$ cat config.mk
export PLATFORM = ihp-sg13g2
export DESIGN_NAME = alu_control_sequencer
export DESIGN_NICKNAME = d
export VERILOG_FILES = /design/src/rtl/cpu_ctrl_pkg.sv /design/src/rtl/reg_select_decoder.sv /design/src/rtl/alu_control_sequencer.sv
export SDC_FILE = /design/constraint.sdc
export NUM_CORES = 1
export LEC_CHECK = 0
export BUFFER_PORTS_ARGS = -buffer_cell sg13g2_buf_4
export CAP_MARGIN = 20
export CORE_MARGIN = 20
export CORE_UTILIZATION = 30
export CTS_CLUSTER_SIZE = 6
export DETAILED_ROUTE_END_ITERATION = 10
export PLACE_DENSITY_LB_ADDON = 0.15
export SYNTH_ARGS = -nofsm -noshare
export SYNTH_HDL_FRONTEND = slang
export SYNTH_SLANG_ARGS = --single-unit
$ cat constraint.sdc
create_clock -name clk -period 1.85 [get_ports clk]
set_input_delay 0.0925 -clock clk [delete_from_list [all_inputs] [get_ports clk]]
set_output_delay 0.0925 -clock clk [all_outputs]
set_load 0.02 [all_outputs]
$ cat src/rtl/cpu_ctrl_pkg.sv
// Shared types, field positions and widths for the ALU control sequencer.
package cpu_ctrl_pkg;

    localparam int unsigned NUM_REGS  = 16;
    localparam int unsigned REG_IDX_W = 4;
    localparam int unsigned ALU_W     = 12;
    localparam int unsigned IR_W      = 32;
    localparam int unsigned OPC_W     = 5;

    localparam int unsigned OPC_MSB = 31;
    localparam int unsigned OPC_LSB = 27;
    localparam int unsigned RA_MSB  = 26;
    localparam int unsigned RA_LSB  = 23;
    localparam int unsigned RB_MSB  = 22;
    localparam int unsigned RB_LSB  = 19;
    localparam int unsigned RC_MSB  = 18;
    localparam int unsigned RC_LSB  = 15;

    localparam logic [OPC_W-1:0] OP_FIRST_ALU = 5'd5;
    localparam logic [OPC_W-1:0] OP_SHR       = 5'd9;
    localparam logic [OPC_W-1:0] OP_LAST_ALU  = 5'd16;
    localparam logic [OPC_W-1:0] ALU_BASE     = 5'd5;

    typedef enum logic [2:0] {
        T0,
        T1,
        T2,
        T3,
        T4,
        T5
    } state_t;

    function automatic logic is_alu_op(input logic [OPC_W-1:0] op);
        return (op >= OP_FIRST_ALU) && (op <= OP_LAST_ALU);
    endfunction

    // One-hot ALU select; returns zero for opcodes outside the ALU range.
    function automatic logic [ALU_W-1:0] alu_select(input logic [OPC_W-1:0] op);
        logic [OPC_W-1:0] idx;
        idx = op - ALU_BASE;
        if (!is_alu_op(op)) begin
            return '0;
        end
        return ALU_W'(1) << idx;
    endfunction

endpackage

$ cat src/rtl/reg_select_decoder.sv
// 4-bit register index to one-hot select, all-zero when disabled.
module reg_select_decoder
    import cpu_ctrl_pkg::*;
(
    input  logic [REG_IDX_W-1:0] idx,
    input  logic                 en,
    output logic [NUM_REGS-1:0]  sel
);

    always_comb begin
        sel = '0;
        if (en) begin
            sel[idx] = 1'b1;
        end
    end

endmodule

$ cat src/rtl/alu_control_sequencer.sv
// Hard-wired fetch/execute sequencer producing bus datapath strobes for
// register-format ALU instructions.
module alu_control_sequencer
    import cpu_ctrl_pkg::*;
(
    input  logic                clk,
    input  logic                clr,
    input  logic                run,
    input  logic                mem_ready,
    input  logic [IR_W-1:0]     ir,
    output logic [NUM_REGS-1:0] Rout,
    output logic [NUM_REGS-1:0] Rin,
    output logic                PCout,
    output logic                MARin,
    output logic                IncPC,
    output logic                PCin,
    output logic                Zin,
    output logic                Zlowout,
    output logic                Yin,
    output logic                MDRRead,
    output logic                MDRin,
    output logic                MDRout,
    output logic                IRin,
    output logic [ALU_W-1:0]    ALUControl,
    output logic                illegal_op,
    output logic                instr_done,
    output logic [15:0]         retired
);

    state_t        state_q, state_d;
    logic          wait_q, wait_d;
    logic [15:0]   retired_q, retired_d;

    logic [OPC_W-1:0]     opcode;
    logic [REG_IDX_W-1:0] ra, rb, rc;
    logic                 legal;
    logic                 unused_ir_bits;

    logic [REG_IDX_W-1:0] rout_idx;
    logic                 rout_en;
    logic                 rin_en;

    assign opcode         = ir[OPC_MSB:OPC_LSB];
    assign ra             = ir[RA_MSB:RA_LSB];
    assign rb             = ir[RB_MSB:RB_LSB];
    assign rc             = ir[RC_MSB:RC_LSB];
    assign legal          = is_alu_op(opcode);
    assign unused_ir_bits = ^ir[RC_LSB-1:0];
    assign retired        = retired_q;

    always_ff @(posedge clk or posedge clr) begin
        if (clr) begin
            state_q   <= T0;
            wait_q    <= 1'b0;
            retired_q <= '0;
        end else begin
            state_q   <= state_d;
            wait_q    <= wait_d;
            retired_q <= retired_d;
        end
    end

    // wait_q marks T1 cycles after the first, so PC is loaded only once.
    always_comb begin
        state_d   = state_q;
        wait_d    = 1'b0;
        retired_d = retired_q;
        case (state_q)
            T0: if (run) state_d = T1;
            T1: begin
                if (mem_ready) begin
                    state_d = T2;
                end else begin
                    wait_d = 1'b1;
                end
            end
            T2: state_d = T3;
            T3: state_d = legal ? T4 : T0;
            T4: state_d = T5;
            T5: begin
                state_d   = T0;
                retired_d = retired_q + 16'd1;
            end
            default: state_d = T0;
        endcase
    end

    // Every strobe is gated by clr so reset drops them without a clock edge.
    always_comb begin
        PCout      = 1'b0;
        MARin      = 1'b0;
        IncPC      = 1'b0;
        PCin       = 1'b0;
        Zin        = 1'b0;
        Zlowout    = 1'b0;
        Yin        = 1'b0;
        MDRRead    = 1'b0;
        MDRin      = 1'b0;
        MDRout     = 1'b0;
        IRin       = 1'b0;
        ALUControl = '0;
        illegal_op = 1'b0;
        instr_done = 1'b0;
        rout_en    = 1'b0;
        rout_idx   = rb;
        rin_en     = 1'b0;
        if (!clr) begin
            case (state_q)
                T0: begin
                    if (run) begin
                        PCout = 1'b1;
                        MARin = 1'b1;
                        IncPC = 1'b1;
                        Zin   = 1'b1;
                    end
                end
                T1: begin
                    Zlowout = 1'b1;
                    PCin    = !wait_q;
                    MDRRead = 1'b1;
                    MDRin   = 1'b1;
                end
                T2: begin
                    MDRout = 1'b1;
                    IRin   = 1'b1;
                end
                T3: begin
                    if (legal) begin
                        rout_en = 1'b1;
                        Yin     = 1'b1;
                    end else begin
                        illegal_op = 1'b1;
                    end
                end
                T4: begin
                    rout_en    = 1'b1;
                    rout_idx   = rc;
                    ALUControl = alu_select(opcode);
                    Zin        = 1'b1;
                end
                T5: begin
                    Zlowout    = 1'b1;
                    rin_en     = 1'b1;
                    instr_done = 1'b1;
                end
                default: ;
            endcase
        end
    end

    reg_select_decoder u_rout_dec (
        .idx (rout_idx),
        .en  (rout_en),
        .sel (Rout)
    );

    reg_select_decoder u_rin_dec (
        .idx (ra),
        .en  (rin_en),
        .sel (Rin)
    );

endmodule

==> flow_summary.json, run 1 <==
{
  "cts_tree": "done",
  "die_w_um": 136,
  "criticalPathCategory": "register to primary output",
  "multi_input_area_um2": 1590,
  "fanout_violations": 0,
  "port-buffer-count": 93,
  "hold_class": "input pin to register",
  "cts.sinks": 20,
  "setup_viol": 0,
  "fin_skew_ns": 0.00106,
  "synth_top_cell_by_area": "dfrbpq_1",
  "h-tree-depth": 2,
  "yosysMostFrequentCell": "nor2_1",
  "die_area_um2": 18400,
  "overflow": 0,
  "cp-start-kind": "register",
  "grt_pass1_vias": 1645,
  "yosysUniqueCellTypes": 28,
  "peakVddDrop_v": 0.00479,
  "antenna_found_initial": 0,
  "ys_seq_area_share_pct": 35.8,
  "clock_path_buffers": 2,
  "cts_buffers": 5,
  "synth_area_um2": 2740,
  "rsz0062_at_grt": "false",
  "ant_nets": 0,
  "route.detailed.drc": 0,
  "p_total_uw": 1290,
  "dr_wl_metal3_um": 3030,
  "grt_pass1_wl_um": 11000,
  "synth.avg_cell_area_um2": 14.0,
  "fp.dieH_um": 136,
  "wl_metal4_um": 53,
  "dp_hpwl_um": 6520,
  "synth_ff_type": "dfrbpq_1",
  "cts.repair.resized": 0,
  "drtIter0Drc": 74,
  "crit_slowest_cell": "dfrbpq_1",
  "ys.warnings.count": 1,
  "power_density_nw_per_um2": 315,
  "area_growth_pct": 49.8,
  "drv_slew": 0,
  "diodes": 0,
  "holdBufCountCts": 0,
  "initial_core_util_pct": 31.8,
  "final_nets": 327,
  "dr.pass1.iters": 4,
  "critical_path.top_delay_family": "compound AO/OA/AOI/OAI gates",
  "place_inst": 284,
  "grtUsageTotal_pct": 5.53,
  "synthTopCellsByArea": "dfrbpq_1, a221oi_1, nor2_1",
  "cp-end-kind": "primary output",
  "via_per_inst": 5.64,
  "cp.required_ns": 1.76,
  "vias": 1630,
  "timing.critical_path.buf_inv": 1,
  "num_rows": 24,
  "synth_top_area_share_pct": 35.8,
  "fin_crit_sh_pct": 82.8,
  "clkTransAtPathRegs_ns": 0.04,
  "ys_ff_latch": 20,
  "clk_latency_ns": 0.18,
  "final.setup.tns_ns": 0,
  "p_leak_uw": 0.310,
  "wl_um": 7570,
  "cts_setup_buffers": 0,
  "stdcell_count": 289,
  "crit_arrival_ns": 1.44,
  "layout.area.seq_um2": 980,
  "wl_metal2_um": 4480,
  "final_util_pct": 47.6,
  "timing.final.hold_violations": 0,
  "fillers": 548,
  "cpPeakStageDelay_ns": 0.27,
  "synth.net_count": 231,
  "grt_max_degree": 9,
  "synth_cells": 195,
  "cap_violations": 0,
  "clockRootBuffer": "buf_4",
  "worst-path-max-fanout": 8,
  "max_freq_ghz": 0.653,
  "worstMarginPinSlew_ns": 0.410,
  "ios": 109,
  "synth_common_cells": "nor2_1, dfrbpq_1, a221oi_1",
  "drive_above_1_share_pct": 36.0,
  "path_cells": "nand2b_1, nor3_1, o21ai_1, a221oi_1, buf_4",
  "n_tap_cell": 0,
  "place.gp.congestion": 0.553,
  "status": "finished, final reports clean",
  "relSlewSlack_pct": 83.6,
  "layout_min_cycle_time_ns": 1.53,
  "coreArea_um2": 8620,
  "post_drt_wl_per_cell_um": 26.2
}
==> metrics by stage <==
stage | instance area (um2) | setup WS, ns | hold slack [ns]
after floorplan | 2740 | 0.695 | 0.151
after global placement | 4030 | 0.526 | 0.238
after detailed placement | 4030 | 0.526 | 0.239
after CTS | 4100 | 0.321 | 0.0422
after global routing | 4100 | 0.188 | 0.0369
final | 4100 | 0.319 | 0.0458
==> final cells by class <==
class	count	share of cell area, %
multi-input cells	154	38.8
clock buffers	5	1.77
repair buffers	101	34.3
inverters	9	1.19
flip-flops and latches	20	23.9
==> sequential cells by signal, summed over array words and instances, names as in the netlist <==
name     count
retired     16
state_q      3
wait_q       1
==> layer usage <==
layer   vias up  share of wire (%)  track usage, %
Metal4        0               0.70               0
Metal2      714                 59            14.7
Metal1      896                  -               -
Metal5        -                  0               0
Metal3       20                 40            8.24
==> cells by family after synthesis <==
logic type | share of synthesized area (%)
flip-flops | 35.8
AO/OA/AOI/OAI | 13.5
XOR/XNOR | 8.48
AND/OR/NAND/NOR | 36.2
buffers and inverters | 6.10
==> power breakdown <==
part,total (uW),switching (uW),internal [uW]
clock network,185,85.8,99.1
registers,715,50.7,664
logic,392,220,172
total,1290,356,935
==> path summary, 6_finish.rpt <==
check | start | end | slack (ns) | depth (start not counted)
max in group asynchronous | clr | retired[11] | 1.34 | 3
min | mem_ready | wait_q | 0.05 | 2
min in group asynchronous | clr | state_q[2] | 0.23 | 2
max | state_q[0] | Rout[3] | 0.32 | 5
max reg2reg | state_q[1] | retired[11] | 0.64 | 5
min reg2reg | retired[15] | retired[15] | 0.28 | 1
==> cells in the final DEF (no fill, tap or decap) <==
cell      synthesis  layout
nand2_1           9       9
xnor2_1          12      12
xor2_1            4       4
nor4_1            2       2
nor3_1            9       9
and3_1            1       1
nand4_1           9       9
buf_1             7       8
and4_1            2       2
nand3_1           8       8
nor3_2            1       1
nand3b_1          2       2
o21ai_1          13      13
a221oi_1         16      16
nor2b_1           7       7
or4_1             2       2
nor2_1           30      30
buf_4             4      98
nor2_2            1       1
a21oi_1           2       2
nor4_2            2       2
dfrbpq_1         20      20
nand2b_1          9       9
or2_1             3       3
inv_1             9       9
and2_1            8       8
nand2_2           2       2
==> worst reg2reg max path: cells and delay by family (launching register included) <==
| family | cells | stage delay (ns) |
|---|---|---|
| buffers and inverters | 1 | 0.14 |
| DFF | 1 | 0.22 |
| and+or+nand+nor | 3 | 0.62 |
| xor gates and xnor gates | 1 | 0.11 |
Note: power is estimated with default switching activity, not from simulation.
==> inputs of run 2 (changes only) <==
- ABC_AREA: unset -> 1
- clock period: 1.85 -> 1.36 ns (I/O delays scaled with it)
==> flow_summary.json, run 2 <==
{
  "drtIter0Drc": 93,
  "ys.warnings.count": 1,
  "power_frac_seq_pct": 53.9,
  "cts_tree": "done",
  "cts_buffers": 5,
  "path_cells": "nor2_2, nand3_1, buf_2, buf_8, nand2b_1, o21ai_1, inv_1, nand2_2, nor2_2, buf_8",
  "area_growth_pct": 65.2,
  "synth_ff_type": "dfrbpq_1",
  "clockRootBuffer": "buf_4",
  "synth_top_area_share_pct": 36.9,
  "grt_max_degree": 9,
  "holdBufCountCts": 0,
  "cpPeakStageDelay_ns": 0.21,
  "vias": 1693,
  "yosysUniqueCellTypes": 22,
  "wl_um": 7390,
  "clkTransAtPathRegs_ns": 0.04,
  "cap_violations": 0,
  "p_int_uw": 1310,
  "final_nets": 364,
  "antenna_found_initial": 0,
  "ys_seq_area_share_pct": 36.9,
  "hold_class": "input pin to register",
  "synth_top_cell_by_area": "dfrbpq_1",
  "pre_cts_ws_ns": 0.0910,
  "failed_checks": "setup timing",
  "status": "complete, but fails checks",
  "synth_area_um2": 2660,
  "stdcell_count": 326,
  "place.gp.congestion": 0.562,
  "cts.sinks": 20,
  "fp.dieH_um": 134,
  "cp.required_ns": 1.29,
  "synth.net_count": 249,
  "peakVddDrop_v": 0.00514,
  "fanout_violations": 0,
  "setup_ws_ns": -0.00905,
  "route.detailed.drc": 0,
  "grtUsageTotal_pct": 5.64,
  "largest_register_ffs": 16,
  "via_per_inst": 5.19,
  "worst-path-max-fanout": 7,
  "diodes": 0,
  "initial_core_util_pct": 31.3,
  "h-tree-depth": 2,
  "fin_crit_sh_pct": 101,
  "cp-start-kind": "register",
  "grt_pass1_vias": 1729,
  "clock_power_share_pct": 14.3,
  "worstMarginPinSlew_ns": 0.260,
  "crit_slowest_cell": "dfrbpq_2",
  "relSlewSlack_pct": 89.6,
  "ant_nets": 0,
  "p_total_uw": 1820,
  "p_switching_uw": 505,
  "rr_startpoint": "state_q[1]",
  "power_density_nw_per_um2": 413,
  "dr.pass1.iters": 4,
  "dp_hpwl_um": 6300,
  "min_from": "mem_ready",
  "timing.critical_path.buf_inv": 4,
  "synth.avg_cell_area_um2": 12.5,
  "drive_above_1_share_pct": 45.7,
  "yosysMostFrequentCell": "nor2_1",
  "post_drt_wl_per_cell_um": 22.7,
  "critPathLaunch": "state_q[1]",
  "critical_path.top_delay_family": "simple AND/OR/NAND/NOR gates",
  "rsz0062_at_grt": "true",
  "synth_common_cells": "nor2_1, inv_1, nor3_1",
  "drv_slew": 0,
  "p_leak_uw": 0.290,
  "final_common_cell": "buf_4",
  "pwr-share-comb_pct": 31.8,
  "fin_skew_ns": 0.00305,
  "overflow": 0,
  "die_w_um": 134,
  "placed_cell_area_um2": 4020,
  "layout_min_cycle_time_ns": 1.37,
  "timing.final.hold_violations": 0,
  "final.setup.tns_ns": -0.00905,
  "port-buffer-count": 93,
  "synthTopCellsByArea": "dfrbpq_1, nor2_1, nor3_1",
  "clk_latency_ns": 0.18,
  "die_area_um2": 18000,
  "stdcell_area_um2": 4390,
  "ys_ff_latch": 20,
  "grt_pass1_wl_um": 11200,
  "ios": 109,
  "place_inst": 311,
  "layout_common_cells": "buf_4, inv_1, nor3_1",
  "n_tap_cell": 0,
  "criticalPathCategory": "register to primary output",
  "num_rows": 24,
  "setup_viol": 1,
  "cp-end-kind": "primary output",
  "crit_arrival_ns": 1.30,
  "clock_path_buffers": 2,
  "sw_frac_of_total_pct": 27.8,
  "coreArea_um2": 8490,
  "max_freq_ghz": 0.730,
  "synth_cells": 213
}
## run 2: changes by cell type after synthesis, moves of 8 or more
cell      before  now
a221oi_1      16    0
nor3_1         9   24
nand3_1        8   21
and2_1         8    0
inv_1          9   31
## run 2: metrics by stage
stage | hold WS (ns) | utilization [%]
5_1_grt | 0.0179 | 51.7
2_1_floorplan | 0.142 | -
4_1_cts | 0.0243 | 49.1
3_3_place_gp | 0.224 | 47.4
3_5_place_dp | 0.225 | 47.4
6_report | 0.0325 | 51.7
## run 2: timing repair
action                                  CTS  global route
setup buffers                             5             5
resized for setup                        11            30
endpoints found under the setup margin   40            25
pin swaps                                 2            11
## run 2: layer usage
layer   global-route usage (%)  routed length (um)  vias to the layer above
Metal2                    14.7                4170                      745
Metal4                       0                  77                        0
Metal1                       -                   -                      935
Metal3                    8.60                3130                       13
Metal5                       0                   0                        -
## run 2: cell type report
class	count	area, um2
fill	516	4100
timing repair buffer	116	1600
multi-input combinational	151	1510
sequential	20	985
inverter	34	220
clock buffer	5	72.6
## run 2: worst paths after layout
check	end	slack (ns)	cells past startpoint
min	wait_q	0.03	2
max	Rout[8]	-0.009	10
min reg2reg	retired[6]	0.29	1
max reg2reg	retired[11]	0.11	9
min in group asynchronous	state_q[2]	0.12	2
max in group asynchronous	retired[6]	0.85	4
## run 2: power by group through the flow
stage	Clock, uW	Sequential, uW	Combinational, uW
6_report	260	979	577
5_1_grt	295	986	635
4_1_cts	272	978	547
3_5_place_dp	0	979	525
3_3_place_gp	0	981	515
2_1_floorplan	0	988	271
## run 2: worst reg2reg max path: stages (launching register included)
cell      delay, ns
dfrbpq_2       0.21
buf_1          0.10
inv_4          0.03
nand3_1        0.11
buf_1          0.12
nor2_2         0.07
nand3_1        0.11
nor3_2         0.16
nand3_1        0.12
nor2b_1        0.10
## run 2: kinds of logic (layout without fill, tap and decap cells)
| family | Yosys count | in the layout | share of synthesized area (%) |
|---|---|---|---|
| compound gates | 15 | 15 | 5.12 |
| xor+xnor | 9 | 9 | 4.91 |
| buf+inv | 42 | 155 | 11.2 |
| flops | 20 | 20 | 36.9 |
| simple gates | 127 | 127 | 41.9 |
